--- src/rtl/pipe_pkg.sv ---
// Shared definitions for the generic pipeline stage register: control-field
// widths, the stage occupancy state type and the default payload width.
package pipe_pkg;

    localparam int unsigned DATA_WIDTH = 128;

    localparam int unsigned EX_W   = 6;
    localparam int unsigned M_W    = 3;
    localparam int unsigned WB_W   = 2;
    localparam int unsigned CTRL_W = EX_W + M_W + WB_W;

    // Encoding doubles as the occupancy count.
    typedef enum logic [1:0] {
        EMPTY = 2'd0,
        ONE   = 2'd1,
        TWO   = 2'd2
    } stage_state_e;

    typedef struct packed {
        logic [EX_W-1:0] ex;
        logic [M_W-1:0]  m;
        logic [WB_W-1:0] wb;
    } ctrl_bundle_t;

    function automatic logic [1:0] state_occupancy(input stage_state_e s);
        return 2'(s);
    endfunction

endpackage

--- src/rtl/pipe_stage_reg.sv ---
// Parametrised pipeline stage register with valid/ready handshake, stall,
// flush and an optional two-entry skid buffer that registers in_ready.
module pipe_stage_reg
    import pipe_pkg::*;
#(
    parameter int unsigned DATA_W = DATA_WIDTH,
    parameter int unsigned CTRL_W = pipe_pkg::CTRL_W,
    parameter int unsigned SKID   = 1
) (
    input  logic              clk,
    input  logic              rst,
    input  logic              flush,
    input  logic              in_valid,
    output logic              in_ready,
    input  logic [DATA_W-1:0] in_data,
    input  logic [CTRL_W-1:0] in_ctrl,
    output logic              out_valid,
    input  logic              out_ready,
    output logic [DATA_W-1:0] out_data,
    output logic [CTRL_W-1:0] out_ctrl,
    output logic [1:0]        occupancy
);

    stage_state_e      state_q, state_d;
    logic [DATA_W-1:0] main_data_q, main_data_d;
    logic [CTRL_W-1:0] main_ctrl_q, main_ctrl_d;
    logic              in_fire;
    logic              out_fire;

    assign out_valid = (state_q != EMPTY);
    assign in_fire   = in_valid & in_ready;
    assign out_fire  = out_valid & out_ready;
    assign out_data  = main_data_q;
    // main_ctrl_q may be stale after a pop, so the bubble is forced here.
    assign out_ctrl  = out_valid ? main_ctrl_q : '0;
    assign occupancy = state_occupancy(state_q);

    generate
        if (SKID != 0) begin : g_skid
            logic [DATA_W-1:0] skid_data_q, skid_data_d;
            logic [CTRL_W-1:0] skid_ctrl_q, skid_ctrl_d;

            // Registered ready: depends on the state flops only.
            assign in_ready = (state_q != TWO);

            always_comb begin
                state_d     = state_q;
                main_data_d = main_data_q;
                main_ctrl_d = main_ctrl_q;
                skid_data_d = skid_data_q;
                skid_ctrl_d = skid_ctrl_q;
                case (state_q)
                    EMPTY: begin
                        if (in_fire) begin
                            state_d     = ONE;
                            main_data_d = in_data;
                            main_ctrl_d = in_ctrl;
                        end
                    end
                    ONE: begin
                        if (in_fire && out_fire) begin
                            main_data_d = in_data;
                            main_ctrl_d = in_ctrl;
                        end else if (in_fire) begin
                            state_d     = TWO;
                            skid_data_d = in_data;
                            skid_ctrl_d = in_ctrl;
                        end else if (out_fire) begin
                            state_d = EMPTY;
                        end
                    end
                    TWO: begin
                        if (out_fire) begin
                            state_d     = ONE;
                            main_data_d = skid_data_q;
                            main_ctrl_d = skid_ctrl_q;
                        end
                    end
                    default: state_d = EMPTY;
                endcase
                if (flush) begin
                    state_d     = EMPTY;
                    main_ctrl_d = '0;
                    skid_ctrl_d = '0;
                end
            end

            always_ff @(posedge clk) begin
                if (rst) begin
                    skid_data_q <= '0;
                    skid_ctrl_q <= '0;
                end else begin
                    skid_data_q <= skid_data_d;
                    skid_ctrl_q <= skid_ctrl_d;
                end
            end
        end else begin : g_noskid
            // A full stage can still accept when its head leaves this cycle.
            assign in_ready = !out_valid | out_ready;

            always_comb begin
                state_d     = state_q;
                main_data_d = main_data_q;
                main_ctrl_d = main_ctrl_q;
                case (state_q)
                    EMPTY, ONE: begin
                        if (in_fire) begin
                            state_d     = ONE;
                            main_data_d = in_data;
                            main_ctrl_d = in_ctrl;
                        end else if (out_fire) begin
                            state_d = EMPTY;
                        end
                    end
                    default: state_d = EMPTY;
                endcase
                if (flush) begin
                    state_d     = EMPTY;
                    main_ctrl_d = '0;
                end
            end
        end
    endgenerate

    always_ff @(posedge clk) begin
        if (rst) begin
            state_q     <= EMPTY;
            main_data_q <= '0;
            main_ctrl_q <= '0;
        end else begin
            state_q     <= state_d;
            main_data_q <= main_data_d;
            main_ctrl_q <= main_ctrl_d;
        end
    end

    a_no_fire_in_two: assert property (@(posedge clk) disable iff (rst)
        !(state_q == TWO && in_fire));

    a_ctrl_bubble: assert property (@(posedge clk)
        !out_valid |-> (out_ctrl == '0));

    a_occ_noskid: assert property (@(posedge clk)
        (SKID != 0) || (occupancy <= 2'd1));

endmodule

--- config.mk ---
export PLATFORM = ihp-sg13g2
export DESIGN_NAME = pipe_stage_reg
export DESIGN_NICKNAME = d
export VERILOG_FILES = /design/src/rtl/pipe_pkg.sv /design/src/rtl/pipe_stage_reg.sv
export SDC_FILE = /design/constraint.sdc
export NUM_CORES = 1
export LEC_CHECK = 0
export BUFFER_PORTS_ARGS = -buffer_cell sg13g2_buf_2
export CAP_MARGIN = 20
export CELL_PAD_IN_SITES_DETAIL_PLACEMENT = 2
export CELL_PAD_IN_SITES_GLOBAL_PLACEMENT = 2
export CORE_MARGIN = 20
export CORE_UTILIZATION = 39
export CTS_CLUSTER_DIAMETER = 150
export DETAILED_ROUTE_END_ITERATION = 8
export PLACE_DENSITY = 0.8
export SLEW_MARGIN = 20
export SYNTH_ARGS = -nofsm -noshare
export SYNTH_HDL_FRONTEND = slang
export SYNTH_SLANG_ARGS = --single-unit
--- constraint.sdc ---
create_clock -name clk -period 1.29 [get_ports clk]
set_input_delay 0.1935 -clock clk [delete_from_list [all_inputs] [get_ports clk]]
set_output_delay 0.1935 -clock clk [all_outputs]
set_load 0.01 [all_outputs]
--- ihp-sg13g2_excerpts/config.mk ---
# From ihp-sg13g2/config.mk (excerpt)
# The design's config.mk overrides what is set with ?=.
export DONT_USE_CELLS += \
sg13g2_lgcp_1 \
sg13g2_sighold \
sg13g2_slgcp_1 \
sg13g2_dfrbp_2
export MIN_ROUTING_LAYER    ?= Metal2
export MAX_ROUTING_LAYER    ?= Metal5
--- ihp-sg13g2_excerpts/tech.lef ---
# From ihp-sg13g2/lef/sg13g2_tech.lef (excerpt)
LAYER Metal2
  TYPE ROUTING ;
  DIRECTION VERTICAL ;
  PITCH 0.48 ;
  WIDTH 0.20 ;
END Metal2
LAYER Metal3
  TYPE ROUTING ;
  DIRECTION HORIZONTAL ;
  PITCH 0.42 ;
  WIDTH 0.20 ;
END Metal3
LAYER Metal4
  TYPE ROUTING ;
  DIRECTION VERTICAL ;
  PITCH 0.48 ;
  WIDTH 0.20 ;
END Metal4
LAYER Metal5
  TYPE ROUTING ;
  DIRECTION HORIZONTAL ;
  PITCH 0.42 ;
  WIDTH 0.20 ;
END Metal5
# From ihp-sg13g2/lef/sg13g2_stdcell.lef (excerpt)
SITE CoreSite
  CLASS CORE ;
  SIZE 0.48 BY 3.78 ;
END CoreSite
--- ihp-sg13g2_excerpts/setRC.tcl ---
# From ihp-sg13g2/setRC.tcl (excerpt)
# Resistance in kohm and capacitance in pF, per um of wire. Final timing uses extracted values instead.
set_layer_rc -layer Metal2 -resistance 2.53519E-03 -capacitance 1.69121E-04
set_layer_rc -layer Metal3 -resistance 1.54329E-03 -capacitance 1.82832E-04
set_layer_rc -layer Metal4 -resistance 6.31424E-04 -capacitance 1.66454E-04
set_layer_rc -layer Metal5 -resistance 6.84051E-04 -capacitance 8.57431E-05
set_wire_rc -signal -resistance 2.07259E-03 -capacitance 1.73072E-04
set_wire_rc -clock -resistance 2.48603E-03 -capacitance 1.44812E-04
--- ihp-sg13g2_excerpts/cells.lib ---
/* Excerpt of the cell library that the flow read, with its values unchanged. It holds, for a
   selection of cell families, the type with the most instances after synthesis (run 1). It also
   covers part of the worst setup path after layout (run 1). Delay tables are given for some arcs of
   that path. The other tables are samples, cut to their first index points. Everything else is left
   out. */
/* ihp-sg13g2/lib/sg13g2_stdcell_typ_1p20V_25C.lib */
library (sg13g2_stdcell_typ_1p20V_25C) {
  delay_model : table_lookup;
  capacitive_load_unit (1,pf);
  leakage_power_unit : "1pW";
  time_unit : "1ns";
  voltage_unit : "1V";
  input_threshold_pct_fall : 50;
  input_threshold_pct_rise : 50;
  nom_temperature : 25;
  nom_voltage : 1.2;
  output_threshold_pct_fall : 50;
  output_threshold_pct_rise : 50;
  slew_lower_threshold_pct_fall : 20;
  slew_lower_threshold_pct_rise : 20;
  slew_upper_threshold_pct_fall : 80;
  slew_upper_threshold_pct_rise : 80;
  operating_conditions (sg13g2_stdcell_typ_1p20V_25C) {
    process : 1;
    temperature : 25;
    voltage : 1.2;
  }
  power_lut_template (POWER_7x7ds1) {
    variable_1 : input_transition_time;
    variable_2 : total_output_net_capacitance;
  }
  lu_table_template (TIMING_DELAY_7x7ds1) {
    variable_1 : input_net_transition;
    variable_2 : total_output_net_capacitance;
  }
  power_lut_template (passive_POWER_7x1ds1) {
    variable_1 : input_transition_time;
  }
  cell (sg13g2_buf_8) {
    area : 23.5872;
    pin (X) {
      direction : "output";
      function : "A";
      max_capacitance : 2.4;
      timing () {
        related_pin : "A";
        timing_sense : positive_unate;
        timing_type : combinational;
        cell_rise (TIMING_DELAY_7x7ds1) {
          index_1 ("0.0186, 0.0966, 0.174, 0.3294, 0.6408, 1.263, 2.5074");
          index_2 ("0.001, 0.1872, 0.312, 0.5184, 0.864, 1.44, 2.4");
          values ( \
            "0.0558704, 0.128711, 0.172578, 0.244419, 0.365035, 0.565099, 0.898737", \
            "0.0936785, 0.167695, 0.211413, 0.283443, 0.403843, 0.604508, 0.938082", \
            "0.118276, 0.194256, 0.23788, 0.309986, 0.430223, 0.630608, 0.964049", \
            "0.153844, 0.234287, 0.277558, 0.348997, 0.468887, 0.668695, 1.00243", \
            "0.202884, 0.292883, 0.335451, 0.406911, 0.526009, 0.725633, 1.05896", \
            "0.269509, 0.377137, 0.419155, 0.489546, 0.608051, 0.806617, 1.13888", \
            "0.359444, 0.487487, 0.536873, 0.606497, 0.725066, 0.923544, 1.25452" \
          );
        }
      }
    }
    pin (A) {
      direction : "input";
      capacitance : 0.00856578;
    }
  }
  cell (sg13g2_dfrbpq_1) {
    area : 48.9888;
    cell_leakage_power : 510.516;
    pin (Q) {
      direction : "output";
      function : "IQ";
      max_capacitance : 0.3;
    }
    pin (CLK) {
      direction : "input";
      capacitance : 0.00276968;
      internal_power () {
        rise_power (passive_POWER_7x1ds1) {
          index_1 ("0.0186, 0.0966, 0.174");
          values ( \
            "0.0110468, 0.0106605, 0.0106869" \
          );
        }
      }
    }
    pin (D) {
      direction : "input";
      capacitance : 0.00141962;
    }
    pin (RESET_B) {
      direction : "input";
      capacitance : 0.00508666;
    }
    ff (IQ,IQN) {
      clear : "RESET_B'";
      clocked_on : "CLK";
      next_state : "D";
    }
  }
  cell (sg13g2_dfrbpq_2) {
    area : 50.8032;
    pin (Q) {
      direction : "output";
      function : "IQ";
      max_capacitance : 0.6;
      timing () {
        related_pin : "CLK";
        timing_sense : non_unate;
        timing_type : rising_edge;
        cell_rise (TIMING_DELAY_7x7ds1) {
          index_1 ("0.0186, 0.0966, 0.174, 0.3294, 0.6408, 1.263, 2.5074");
          index_2 ("0.001, 0.0468, 0.078, 0.1296, 0.216, 0.36, 0.6");
          values ( \
            "0.167479, 0.239245, 0.282804, 0.354412, 0.474129, 0.673521, 1.006", \
            "0.205028, 0.276785, 0.320311, 0.392013, 0.511729, 0.711206, 1.04357", \
            "0.230715, 0.302456, 0.345941, 0.417511, 0.537241, 0.736556, 1.0695", \
            "0.269105, 0.340814, 0.384362, 0.455974, 0.575667, 0.774967, 1.10725", \
            "0.3243, 0.396061, 0.439583, 0.511148, 0.630938, 0.830225, 1.16242", \
            "0.400433, 0.47233, 0.515871, 0.587529, 0.707205, 0.906748, 1.23883", \
            "0.502744, 0.575123, 0.618683, 0.690349, 0.810033, 1.00941, 1.34157" \
          );
        }
      }
    }
    pin (CLK) {
      direction : "input";
      capacitance : 0.00277906;
    }
    pin (D) {
      direction : "input";
      capacitance : 0.00142328;
    }
    pin (RESET_B) {
      direction : "input";
      capacitance : 0.00513072;
    }
    ff (IQ,IQN) {
      clear : "RESET_B'";
      clocked_on : "CLK";
      next_state : "D";
    }
  }
  cell (sg13g2_nand2_1) {
    area : 7.2576;
    cell_leakage_power : 81.2456;
    pin (Y) {
      direction : "output";
      function : "!(A*B)";
      max_capacitance : 0.3;
      internal_power () {
        related_pin : "B";
        rise_power (POWER_7x7ds1) {
          index_1 ("0.0186, 0.0966");
          index_2 ("0.001, 0.0234, 0.039");
          values ( \
            "0.00191815, 0.00206323, 0.00203896", \
            "0.00176814, 0.00192937, 0.00193448" \
          );
        }
      }
    }
    pin (A) {
      direction : "input";
      capacitance : 0.00288593;
    }
    pin (B) {
      direction : "input";
      capacitance : 0.00297812;
    }
  }
  cell (sg13g2_nor2_1) {
    area : 7.2576;
    cell_leakage_power : 82.9235;
    pin (Y) {
      direction : "output";
      function : "!(A+B)";
      max_capacitance : 0.3;
    }
    pin (A) {
      direction : "input";
      capacitance : 0.00304068;
    }
    pin (B) {
      direction : "input";
      capacitance : 0.00291906;
    }
  }
}
Word-level counts from Yosys, hierarchy flattened
Index checks and enable logic that the tools add are counted.
{"block": "word_totals", "register_bits": 280, "latchBits": 0, "ramBits": 0, "mem_bits_ro": 0, "inputBits": 144, "output_inout_bits": 143, "elab_cells": 39, "mem_count": 0}
{"block": "op_classes", "addsub": 0, "n_mul": 0, "div": 0, "magnitude_cmp": 0, "n_eq_ne": 8, "n_shift": 0, "muxes": 15, "bitwise": 3, "reduce_logical": 8}
{"cell": "$mux 128", "n": 3}
{"cell": "$pmux 128 s3", "n": 1}
{"cell": "$mux 11", "n": 4}
{"cell": "$pmux 11 s3", "n": 1}
{"cell": "$mux 2", "n": 5}
{"cell": "$ne 2x2->1 const B", "n": 5}
{"cell": "$reduce_and 4->1", "n": 2}
{"cell": "$pmux 2 s3", "n": 1}
{"cell": "$ne 3x3->1 const B", "n": 1}
{"cell": "$reduce_and 3->1", "n": 1}
{"cell": "$reduce_bool 3->1", "n": 1}
{"cell": "$and 1x1->1", "n": 2}
{"cell": "$eq 2x1->1 const B", "n": 1}
{"cell": "$eq 2x2->1 const B", "n": 1}
{"cell": "$logic_not 2->1", "n": 1}
{"cell": "$reduce_bool 2->1", "n": 1}
{"cell": "$reduce_or 2->1", "n": 1}
{"cell": "$logic_and 1x1->1", "n": 1}
{"cell": "$not 1->1", "n": 1}

Depth between registers and ports, before layout
Gate-level depths: netlist (run 1).
{"block": "depth", "ltp_word": 6, "mapped_depth": 8, "depth_no_buf": 4}

Worst setup path before layout (run 1)
OpenSTA, ideal clock, no wires.
{"block": "synth_timing", "kind": "register to register", "startpoint": "register state_q[0], in the netlist occupancy[0]", "endpoint": "register main_data_q[119], in the netlist out_data[119]", "setup_ps": 131, "arrival_time_ps": 900, "required_ps": 1159, "setup_slack_ps": 259, "stages_incl_launch_ff": 9, "n_path_buf": 4, "synth_period_minus_slack_ps": 1031, "cell_sequence": "dfrbpq_1 -> buf_8 -> nand2b_1 -> buf_4 -> buf_16 -> buf_8 -> mux2_1 -> nor2_1 -> nor3_2"}
{"block": "synth_between", "elab_chain_len": 5, "elab_cells_between_ends": 14, "classes_between": "eq/ne (6); mux (1); bitwise (2); reduce/logical (5)"}
{"element": "from (decl)", "line": "pipe_stage_reg.sv:24", "text": "stage_state_e state_q, state_d;"}
{"element": "from (signal assigned)", "line": "pipe_stage_reg.sv:131", "text": "state_q <= state_d;"}
{"element": "$ne 2x2->1 *", "line": "pipe_stage_reg.sv:44", "text": "assign in_ready = (state_q != TWO);"}
{"element": "net in_ready", "line": "pipe_stage_reg.sv:14", "text": "output logic in_ready,"}
{"element": "$and 1x1->1 *", "line": "pipe_stage_reg.sv:31", "text": "assign in_fire = in_valid & in_ready;"}
{"element": "$logic_and 1x1->1", "line": "pipe_stage_reg.sv:61", "text": "if (in_fire && out_fire) begin"}
{"element": "$ne 2x2->1 (no source line)"}
{"element": "$reduce_and 4->1 (no source line) *"}
{"element": "to (signal assigned)", "line": "pipe_stage_reg.sv:132", "text": "main_data_q <= main_data_d;"}
{"element": "to (decl)", "line": "pipe_stage_reg.sv:25", "text": "logic [DATA_W-1:0] main_data_q, main_data_d;"}
The timed path passes the listed nets; every way through them passes the cells marked *.
A chain may end at the register's enable or synchronous reset.

Worst setup path after layout (run 1)
{"block": "layout_timing", "startpoint": "register state_q[0], in the netlist occupancy[0]", "endpoint": "register g_skid.skid_data_q[114]"}
{"block": "layout_between", "elab_chain_len": 5, "elab_cells_between_ends": 8, "classes_between": "eq/ne (2); bitwise (3); reduce/logical (3)"}
{"element": "$ne 2x2->1 or $reduce_bool 2->1 (tied branches)", "line": "pipe_stage_reg.sv:44, pipe_stage_reg.sv:30"}
{"element": "$and 1x1->1, on equally long branches", "line": "pipe_stage_reg.sv:31, pipe_stage_reg.sv:32"}
{"element": "$logic_and 1x1->1", "line": "pipe_stage_reg.sv:61"}
{"element": "$not 1->1 (no source line)"}
{"element": "$reduce_and 3->1 (no source line) *"}
{"element": "to (signal assigned)", "line": "pipe_stage_reg.sv:93", "text": "skid_data_q <= skid_data_d;"}
{"element": "to (decl)", "line": "pipe_stage_reg.sv:40", "text": "logic [DATA_W-1:0] skid_data_q, skid_data_d;"}
Every way passes the cells marked *; elsewhere a longest branch is shown, timed or not.

The excerpt's cells in the synthesized netlist (run 1)
{"cell_type": "nand2_1", "n": 281, "area_um2": 2039.4}
{"cell_type": "dfrbpq_1", "n": 280, "area_um2": 13716.9}
{"cell_type": "nor2_1", "n": 180, "area_um2": 1306.4}
{"cell_type": "buf_8", "n": 40, "area_um2": 943.5}
{"cell_type": "types not in the excerpt (19)", "n": 623, "area_um2": 8500.4}
{"cell_type": "all cells", "n": 1404, "area_um2": 26506.5}

Slew, load and delay along the final worst setup path (run 1)
Extracted parasitics: loads include the wires, and delays are computed at the effective capacitance, not at the whole load.
{"block": "layout_path_start", "kind": "register to register", "launch_clock_arrival_ns": 0.3046}
{"cell_type": "dfrbpq_2", "pins": "CLK->Q", "edge_in_out": "rise->rise", "wire_delay_in_ns": 0.0000, "input_slew_ns": 0.0249, "load_pF": 0.0284, "cell_delay_ns": 0.2132, "out_arrival_ns": 0.5177}
{"cell_type": "buf_8", "pins": "A->X", "edge_in_out": "rise->rise", "wire_delay_in_ns": 0.0005, "input_slew_ns": 0.0688, "load_pF": 0.0186, "cell_delay_ns": 0.0872, "out_arrival_ns": 0.6054}
{"cell_type": "nand2b_2", "pins": "B->Y", "edge_in_out": "rise->fall", "wire_delay_in_ns": 0.0001, "input_slew_ns": 0.0248, "load_pF": 0.0141, "cell_delay_ns": 0.0587, "out_arrival_ns": 0.6642}
{"cell_type": "nor2_1", "pins": "A->Y", "edge_in_out": "fall->rise", "wire_delay_in_ns": 0.0001, "input_slew_ns": 0.0554, "load_pF": 0.0103, "cell_delay_ns": 0.1091, "out_arrival_ns": 0.7734}
{"cell_type": "buf_8", "pins": "A->X", "edge_in_out": "rise->rise", "wire_delay_in_ns": 0.0001, "input_slew_ns": 0.1032, "load_pF": 0.0856, "cell_delay_ns": 0.1286, "out_arrival_ns": 0.9020}
{"cell_type": "buf_8", "pins": "A->X", "edge_in_out": "rise->rise", "wire_delay_in_ns": 0.0012, "input_slew_ns": 0.0564, "load_pF": 0.0391, "cell_delay_ns": 0.0890, "out_arrival_ns": 0.9922}
{"cell_type": "buf_1", "pins": "A->X", "edge_in_out": "rise->rise", "wire_delay_in_ns": 0.0006, "input_slew_ns": 0.0332, "load_pF": 0.0410, "cell_delay_ns": 0.1706, "out_arrival_ns": 1.1635}
{"cell_type": "nand2_1", "pins": "B->Y", "edge_in_out": "rise->fall", "wire_delay_in_ns": 0.0003, "input_slew_ns": 0.1721, "load_pF": 0.0082, "cell_delay_ns": 0.1128, "out_arrival_ns": 1.2767}
{"cell_type": "a21oi_1", "pins": "A1->Y", "edge_in_out": "fall->rise", "wire_delay_in_ns": 0.0001, "input_slew_ns": 0.0733, "load_pF": 0.0078, "cell_delay_ns": 0.1064, "out_arrival_ns": 1.3832}
{"block": "layout_path_end", "arrival_time_ns": 1.3833, "required_ns": 1.4648, "setup_slack_ns": 0.0815}

==> results of run 1 <==
## flip-flops by register name (all words and copies together) (netlist names)
| name | cells |
|---|---|
| occupancy | 2 |
| out_data | 128 |
| g_skid.skid_ctrl_q | 11 |
| main_ctrl_q | 11 |
| g_skid.skid_data_q | 128 |
## layer usage
layer / track usage / vias to the layer above / routed length, um
Metal4: 0 / 0 / 433
Metal1: - / 5995 / -
Metal5: 0 / - / 0
Metal2: 0.231 / 5154 / 35800
Metal3: 0.135 / 51 / 26200
## critical path, stage by stage, from the launching register on
cell      delay (ns)
dfrbpq_2        0.21
buf_8           0.09
nand2b_2        0.06
nor2_1          0.11
buf_8           0.13
buf_8           0.09
buf_1           0.17
nand2_1         0.11
a21oi_1         0.11
## final cells by class
class | count | area, um^2
clock buffer | 49 | 2030
fill | 4255 | 33600
inverter | 1 | 5.44
multi-input combinational | 1006 | 10600
sequential | 280 | 13700
tie | 280 | 2030
timing repair buffer | 497 | 4910
## power by group
| part | switching (W) | total [W] | internal (W) |
|---|---|---|---|
| combinational | 0.000998 | 0.00181 | 0.000814 |
| sequential | 0.000161 | 0.0124 | 0.0122 |
| clock | 0.00268 | 0.00768 | 0.00500 |
## synthesized netlist by cell type, drive strengths merged
| cell | count |
|---|---|
| tiehi | 1 |
| mux2 | 139 |
| nand2b | 4 |
| nor2b | 14 |
| a21oi | 142 |
| nand2 | 281 |
| nand3b | 1 |
| nor2 | 280 |
| inv | 1 |
| dfrbpq | 280 |
| or2 | 3 |
| o21ai | 2 |
| a22oi | 1 |
| nor3 | 139 |
| buf | 116 |
## cell families after synthesis
kind of cell,synth area share
AO/OA/AOI/OAI,0.0497
buffers and inverters,0.0842
flip-flops,0.517
multiplexers,0.0951
other,0.000274
AND/OR/NAND/NOR,0.253
## what timing repair did
action | 4_1_cts | 5_1_grt
setup endpoints to repair | 59 | 113
setup buffers | 0 | 3
pin swaps | 0 | 1
hold buffers | 0 | 0
gates resized for setup | 11 | 14
## metrics by stage
step	power [W]	TNS, ns
floorplan	0.0136	0
detailed placement	0.0143	-1.17
finish	0.0219	0
global route	0.0225	-0.0291
global placement	0.0142	0
CTS	0.0220	0
## path summary, 6_finish.rpt
| path | cells after the start | start | end |
|---|---|---|---|
| worst max-delay path | 8 | occupancy[0] | g_skid.skid_data_q[114] |
| worst min-delay path | 3 | in_data[1] | g_skid.skid_data_q[1] |
| worst max register to register | 8 | occupancy[0] | g_skid.skid_data_q[114] |
| worst min register to register | 2 | g_skid.skid_data_q[44] | g_skid.skid_data_q[44] |
==> metrics.md, run 1 <==
| Metric | Value |
|---|---|
| HP Class | `in -> reg` |
| Period utilisation layout | `0.937` |
| Sequential fraction of the synthesis area | `0.517` |
| Post-DP HPWL | `50.1 mm` |
| Share of layout cells above drive strength 1 | `0.309` |
| Drt first-iter violations | `386` |
| DR DRC count | `0` |
| Netlist Area Pre-Place | `0.0265 mm^2` |
| Synth unique cells | `23` |
| Initial Utilization | `0.396` |
| Clock transition at path regs | `0.03 ns` |
| Layout Area Growth over Synthesis | `25.4%` |
| Core Area | `0.0669 mm^2` |
| CP endpoint kind | `flop` |
| Peak VDD IR | `22500 uV` |
| Max Cap Viol | `0` |
| Data arrival time of the critical path | `1.38 ns` |
| Power density over the cells | `658 mW/mm^2` |
| DP Worst Slack | `-0.0572 ns` |
| Post-layout util | `0.497` |
| Largest area contributor in the synthesized netlist | `dfrbpq_1` |
| First-pass GRT wire length | `93.9 mm` |
| Status | `finished, final reports clean` |
| Final Max Tran Viols | `0` |
| Unrepaired setup endpoints after global routing | `yes` |
| Number of CTS-inserted buffers | `44` |
| Worst-path fanout max | `8` |
| Fin nets | `2254` |
| Row Count | `68` |
| Post-DRT Antenna Nets | `0` |
| DRT Pass-1 Iters | `4` |
| Max Freq | `827 MHz` |
| Synth area leaders | `dfrbpq_1 52%, mux2_1 9.5%, nand2_1 7.7%` |
| Worst setup margin | `0.0815 ns` |
| N_diodes | `0` |
| Vias in the first global route | `12600` |
| Largest net degree at the start of global routing | `9` |
| Worst-Margin Slew | `0.249 ns` |
| Static leakage power | `2250 nW` |
| Placed Cells | `2061` |
| Synth top area share | `0.517` |
| Routed wire length | `62.5 mm` |
| DP Area | `0.0311 mm^2` |
| Crit path time final | `1.21 ns` |
| Avg Vias per Cell | `5.30` |
| Tot GR Track Use | `0.0890` |
| Hold Slack | `0.0608 ns` |
| Chip height | `301 um` |
| Clock Latency Late Sink | `0.31 ns` |
| Syn avg cell area | `18.9 um^2` |
| Startpoint Class | `flop` |
| Worst Skew | `0.00990 ns` |
| Final Hold Fails | `0` |
| Synthesized flop and latch total | `280` |
| Top Ports | `287` |
| Post-Syn Instances | `1404` |
| Final std cells w/o fill | `2113` |
| Rel. slew slack | `0.901` |
| WL/cell | `29.6 um` |
| Die Width | `301 um` |
| Fin area | `0.0332 mm^2` |
| Kind of critical path | `reg -> reg` |
| CTS sink count | `280` |
| Max-fanout violation count | `0` |
| Most common cell after layout, fill and taps aside | `buf_2` |
| Commonest cells after routing, fill and taps aside | `332 x buf_2, 281 x nand2_1, 280 x tiehi` |
| Initial antenna violation count | `0` |
| Remaining Overflow, GRT | `0` |
| WP data required | `1.46 ns` |
| IO buf count | `286` |
| Final setup vio count | `0` |
| Die ar. | `0.0904 mm^2` |
| Tap Cells | `0` |
| Root Driver | `buf_8` |
| Via count | `11200` |
| RD Place Congestion | `0.523` |
| Maximum root-to-sink buffer count | `3` |
| Yosys warnings | `1` |
| H-tree depth | `3` |
| R2R Setup Slk | `0.08 ns` |
| CTS tree | `done` |
Note: power is estimated with default switching activity, not from simulation.
==> run 2: changes to the inputs <==
--- a/config.mk
+++ b/config.mk
@@ -9,11 +9,13 @@
 export CAP_MARGIN = 20
 export CELL_PAD_IN_SITES_DETAIL_PLACEMENT = 2
 export CELL_PAD_IN_SITES_GLOBAL_PLACEMENT = 2
+export CORE_ASPECT_RATIO = 1.75
 export CORE_MARGIN = 20
-export CORE_UTILIZATION = 39
+export CORE_UTILIZATION = 25
 export CTS_CLUSTER_DIAMETER = 150
 export DETAILED_ROUTE_END_ITERATION = 8
-export PLACE_DENSITY = 0.8
+export GPL_TIMING_DRIVEN = 0
+export PLACE_DENSITY = 0.54
 export SLEW_MARGIN = 20
 export SYNTH_ARGS = -nofsm -noshare
 export SYNTH_HDL_FRONTEND = slang
==> metrics.md, run 2 (synthesis results as in run 1) <==
| Metric | Value |
|---|---|
| Status | `finished with violations` |
| Failing checks | `negative setup slack` |
| Tap Cells | `0` |
| Fin area | `0.0362 mm^2` |
| Clock Latency Late Sink | `0.28 ns` |
| Fin nets | `2298` |
| CP endpoint kind | `flop` |
| Vias in the first global route | `12800` |
| Chip height | `471 um` |
| CTS sink count | `280` |
| Unrepaired setup endpoints after global routing | `yes` |
| Core Area | `0.105 mm^2` |
| Die ar. | `0.135 mm^2` |
| Largest net degree at the start of global routing | `9` |
| Critical path's most frequent cell | `buf_8` |
| Hold Slack | `0.0921 ns` |
| Rel. slew slack | `0.863` |
| Kind of critical path | `reg -> reg` |
| Sequential share of power | `0.537` |
| Worst reg2reg path endpoint | `out_data[67]` |
| Hold Buf Count CTS | `0` |
| R2R depth | `11` |
| Worst-Margin Slew | `0.343 ns` |
| H-tree depth | `3` |
| Initial antenna violation count | `2` |
| DR DRC count | `0` |
| RD Place Congestion | `0.525` |
| Share of layout cells above drive strength 1 | `0.353` |
| Tot GR Track Use | `0.0723` |
| Clk pwr share | `0.368` |
| TNS Setup | `-0.733 ns` |
| Row Count | `113` |
| CTS tree | `done` |
| WL/cell | `34.5 um` |
| Power density over the cells | `637 mW/mm^2` |
| R2R Setup Slk | `-0.04 ns` |
| Clock transition at path regs | `0.03 ns` |
| Routed wire length | `74.4 mm` |
| Hold path startpoint | `in_data[46]` |
| Layout Area Growth over Synthesis | `36.5%` |
| Maximum root-to-sink buffer count | `3` |
| Max Freq | `750 MHz` |
| Crit-path cells | `buf_8 > nand2b_1 > buf_8 > buf_16 > buf_16 > buf_4 > buf_8 > buf_4 > mux2_1 > nor2_1 > nor3_2` |
| Max Cap Viol | `0` |
| Root Driver | `buf_16` |
| Avg Vias per Cell | `5.18` |
| Top Ports | `287` |
| Number of CTS-inserted buffers | `44` |
| Data arrival time of the critical path | `1.49 ns` |
| Period utilisation layout | `1.03` |
| Die Width | `286 um` |
| Crit Reg-Reg Startpoint | `occupancy[0]` |
| WL Metal2 | `42.4 mm` |
| Post-DRT Antenna Nets | `0` |
| Worst Skew | `0.00545 ns` |
| Final setup vio count | `29` |
| Largest stage delay, worst path | `0.19 ns` |
| Final Hold Fails | `0` |
| Max-fanout violation count | `0` |
| Critical-path cell with the highest stage delay | `dfrbpq_2` |
| Final Max Tran Viols | `0` |
| Via count | `11200` |
| HP Class | `in -> reg` |
| Static leakage power | `4500 nW` |
| Internal | `0.0188 W` |
| Most common cell after layout, fill and taps aside | `buf_2` |
| Initial Utilization | `0.253` |
| Drt first-iter violations | `345` |
| Crit path time final | `1.33 ns` |
| IO buf count | `284` |
| Remaining Overflow, GRT | `0` |
| Post-DP HPWL | `60.9 mm` |
| DP Area | `0.0319 mm^2` |
| Worst-path fanout max | `8` |
| Routed wl Metal3 | `31.6 mm` |
| N_diodes | `0` |
| DRT Pass-1 Iters | `4` |
| Hold Path Cell Cnt | `3` |
| Hold Path Sink | `g_skid.skid_data_q[46]` |
| Switching portion of total power | `0.182` |
| Worst setup margin | `-0.0432 ns` |
| First-pass GRT wire length | `107 mm` |
| Switch Pwr | `0.00420 W` |
| Metal4 WL | `410 um` |
| WP data required | `1.44 ns` |
| Peak VDD IR | `8090 uV` |
| Startpoint Class | `flop` |
| Combinational Power Share | `0.095` |
| Commonest cells after routing, fill and taps aside | `304 x buf_2, 281 x nand2_1, 280 x tiehi` |
| DP Worst Slack | `-0.814 ns` |
[run 2: worst max-delay path by stage]
stage,from,slack (ns),depth (start not counted),to
6_report,occupancy[0],-0.04,11,out_data[67]
5_1_grt,occupancy[1],-0.15,11,out_data[44]
4_1_cts,occupancy[1],-0.12,11,out_data[46]
3_5_place_dp,occupancy[0],-0.81,10,out_data[104]
3_3_place_gp,occupancy[0],0.01,8,out_data[104]
2_1_floorplan,occupancy[0],0.26,8,out_data[119]
[run 2: layout make-up]
type	count	area, um^2
flip-flops and latches	280	13700
repair buffers	429	5280
multi-input cells	1006	10700
clock buffers	49	2220
inverters	1	5.44
fillers	7096	68800
plain buffers	112	2230
tie cells	280	2030
[run 2: per-layer routing]
metal	track usage	vias up	part of all wire
Metal3	0.109	15	0.42
Metal2	0.187	5065	0.57
Metal5	0	-	0
Metal4	0	0	0.0055
Metal1	-	6088	-
[run 2: critical path: cells and delay by family (launching register included)]
kind,cells,cell delay [ns]
muxes,1,0.17
buffers and inverters,7,0.62
DFF,1,0.19
and+or+nand+nor,3,0.22
[run 2: repair_timing]
item	in CTS	in global routing
resized for setup	179	75
setup buffers	18	21
pin swaps	69	22
setup endpoints to repair	242	234
[run 2: power by group through the flow]
stage / clock [W] / combinational (W) / sequential, W
after floorplan: 0 / 0.00107 / 0.0125
after global placement: 0 / 0.00186 / 0.0125
after detailed placement: 0 / 0.00198 / 0.0125
after CTS: 0.00866 / 0.00217 / 0.0124
after global routing: 0.00899 / 0.00242 / 0.0124
final: 0.00849 / 0.00219 / 0.0124
[run 2: stage by stage]
step / utilization / instances / total power (W)
floorplan: - / 1683 / 0.0136
global placement: 0.296 / 1967 / 0.0143
detailed placement: 0.304 / 2074 / 0.0144
CTS: 0.338 / 2141 / 0.0232
global route: 0.345 / 2157 / 0.0238
finish: 0.345 / 2157 / 0.0231
==> run 3: changes to the inputs <==
--- a/config.mk
+++ b/config.mk
@@ -10,7 +10,6 @@
 export CELL_PAD_IN_SITES_DETAIL_PLACEMENT = 2
 export CELL_PAD_IN_SITES_GLOBAL_PLACEMENT = 2
 export CORE_ASPECT_RATIO = 1.75
-export CORE_MARGIN = 20
 export CORE_UTILIZATION = 25
 export CTS_CLUSTER_DIAMETER = 150
 export DETAILED_ROUTE_END_ITERATION = 8
==> metrics.md, run 3 (synthesis results as in run 1) <==
| Metric | Value |
|---|---|
| Drt first-iter violations | `344` |
| Final Max Tran Viols | `0` |
| DRT Pass-1 Iters | `4` |
| Fin nets | `2317` |
| N_diodes | `0` |
| Chip height | `466 um` |
| Max Cap Viol | `0` |
| Peak VDD IR | `36900 uV` |
| Footprint of the multi-input gates | `0.0111 mm^2` |
| Status | `finished with violations` |
| H-tree depth | `3` |
| CP endpoint kind | `flop` |
| Power density over the cells | `615 mW/mm^2` |
| Worst Skew | `0.00348 ns` |
| Vias in the first global route | `12800` |
| Routed wire length | `74.8 mm` |
| Number of CTS-inserted buffers | `44` |
| Share of layout cells above drive strength 1 | `0.406` |
| Avg Vias per Cell | `5.15` |
| Static leakage power | `4440 nW` |
| WL Metal2 | `43.5 mm` |
| WL/cell | `34.4 um` |
| Root Driver | `buf_16` |
| Die Width | `281 um` |
| Clock transition at path regs | `0.03 ns` |
| Failing checks | `negative setup slack` |
| Commonest cells after routing, fill and taps aside | `300 x buf_2, 280 x tiehi, 278 x dfrbpq_1` |
| Critical-path cell with the highest stage delay | `dfrbpq_2` |
| DR DRC count | `0` |
| Max-fanout violation count | `0` |
| Largest stage delay, worst path | `0.19 ns` |
| Most common cell after layout, fill and taps aside | `buf_2` |
| Via count | `11200` |
| TNS Setup | `-0.747 ns` |
| Post-DRT Antenna Nets | `0` |
| Largest net degree at the start of global routing | `9` |
| Register Area | `0.0137 mm^2` |
| Max Freq | `742 MHz` |
| Top Ports | `287` |
| Tap Cells | `0` |
| IO buf count | `284` |
| Maximum root-to-sink buffer count | `3` |
| Crit-path cells | `buf_8 > nand2b_1 > buf_8 > buf_16 > buf_16 > buf_2 > buf_16 > buf_16 > buf_16 > mux2_1 > nor2_2 > nor3_2` |
| Routed wl Metal3 | `31.0 mm` |
| Kind of critical path | `reg -> reg` |
| Period utilisation layout | `1.04` |
| CTS tree | `done` |
| Worst setup margin | `-0.0579 ns` |
| Rel. slew slack | `0.856` |
| Post-DP HPWL | `60.3 mm` |
| Final total power | `0.0232 W` |
| Clock Latency Late Sink | `0.27 ns` |
| Data arrival time of the critical path | `1.49 ns` |
| Unrepaired setup endpoints after global routing | `yes` |
| Worst-path fanout max | `8` |
| Crit path buffers/inverters | `8` |
| Initial antenna violation count | `2` |
| Metal4 WL | `285 um` |
| Startpoint Class | `flop` |
| RD Place Congestion | `0.539` |
| Family with the most delay on the worst path | `buffers and inverters` |
| Tot GR Track Use | `0.0742` |
| WP data required | `1.43 ns` |
| Row Count | `113` |
| Final Hold Fails | `0` |
| Critical path's most frequent cell | `buf_16` |
| Crit path time final | `1.35 ns` |
| Die ar. | `0.131 mm^2` |
| Initial Utilization | `0.253` |
| Layout Area Growth over Synthesis | `42.4%` |
| HP Class | `in -> reg` |
| Fillers | `7011` |
| Hold Buf Count CTS | `0` |
| Worst-Margin Slew | `0.361 ns` |
| First-pass GRT wire length | `107 mm` |
| Remaining Overflow, GRT | `0` |
| CTS sink count | `280` |
| Core Area | `0.105 mm^2` |
| Final setup vio count | `18` |
## run 3: final timing paths
kind                     startpoint                endpoint  slack [ns]  cells past startpoint
max                    occupancy[0]            out_data[68]       -0.06                     12
min                     in_data[63]  g_skid.skid_data_q[63]         0.1                      3
max reg2reg            occupancy[0]            out_data[68]       -0.06                     12
min reg2reg  g_skid.skid_data_q[65]  g_skid.skid_data_q[65]        0.29                      2
## run 3: area by class of cell
type / count / area share
Sequential cell: 280 / 0.363
Tie cell: 280 / 0.0538
Multi-Input combinational cell: 1006 / 0.295
Clock buffer: 49 / 0.0589
Buffer: 116 / 0.0718
Timing Repair Buffer: 444 / 0.157
Inverter: 1 / 0.000144
## run 3: stage by stage
step           setup WS, ns  instance area [um^2]  hold slack (ns)  instances  utilization
2_1_floorplan         0.259                 28500            0.277       1683            -
3_3_place_gp         0.0339                 31100            0.286       1967        0.296
3_5_place_dp          -1.02                 31900            0.291       2073        0.304
4_1_cts             -0.0732                 35700           0.0177       2147        0.340
5_1_grt              -0.119                 37800           0.0230       2176        0.360
6_report            -0.0579                 37800           0.0978       2176        0.360
## run 3: power breakdown
group / internal [W] / switching [W]
sequential: 0.0122 / 0.000154
combinational: 0.00121 / 0.00115
clock: 0.00553 / 0.00294
total: 0.0190 / 0.00424
## run 3: tightest hold or removal path, delay by kind of cell
kind / cells / cell delay [ns]
buf+inv: 1 / 0.07
compound gates: 1 / 0.04
simple gates: 1 / 0.03
## run 3: routing by layer
| metal | track usage | part of all wire | up-vias |
|---|---|---|---|
| Metal4 | 0 | 0.0038 | 0 |
| Metal2 | 0.195 | 0.58 | 5024 |
| Metal5 | 0 | 0 | - |
| Metal1 | - | - | 6153 |
| Metal3 | 0.111 | 0.41 | 25 |
## run 3: repair_timing
action | CTS | global route
setup buffers | 28 | 31
cloned | 0 | 0
setup endpoints to repair | 235 | 217
pin swaps | 27 | 35
gates resized for setup | 201 | 232
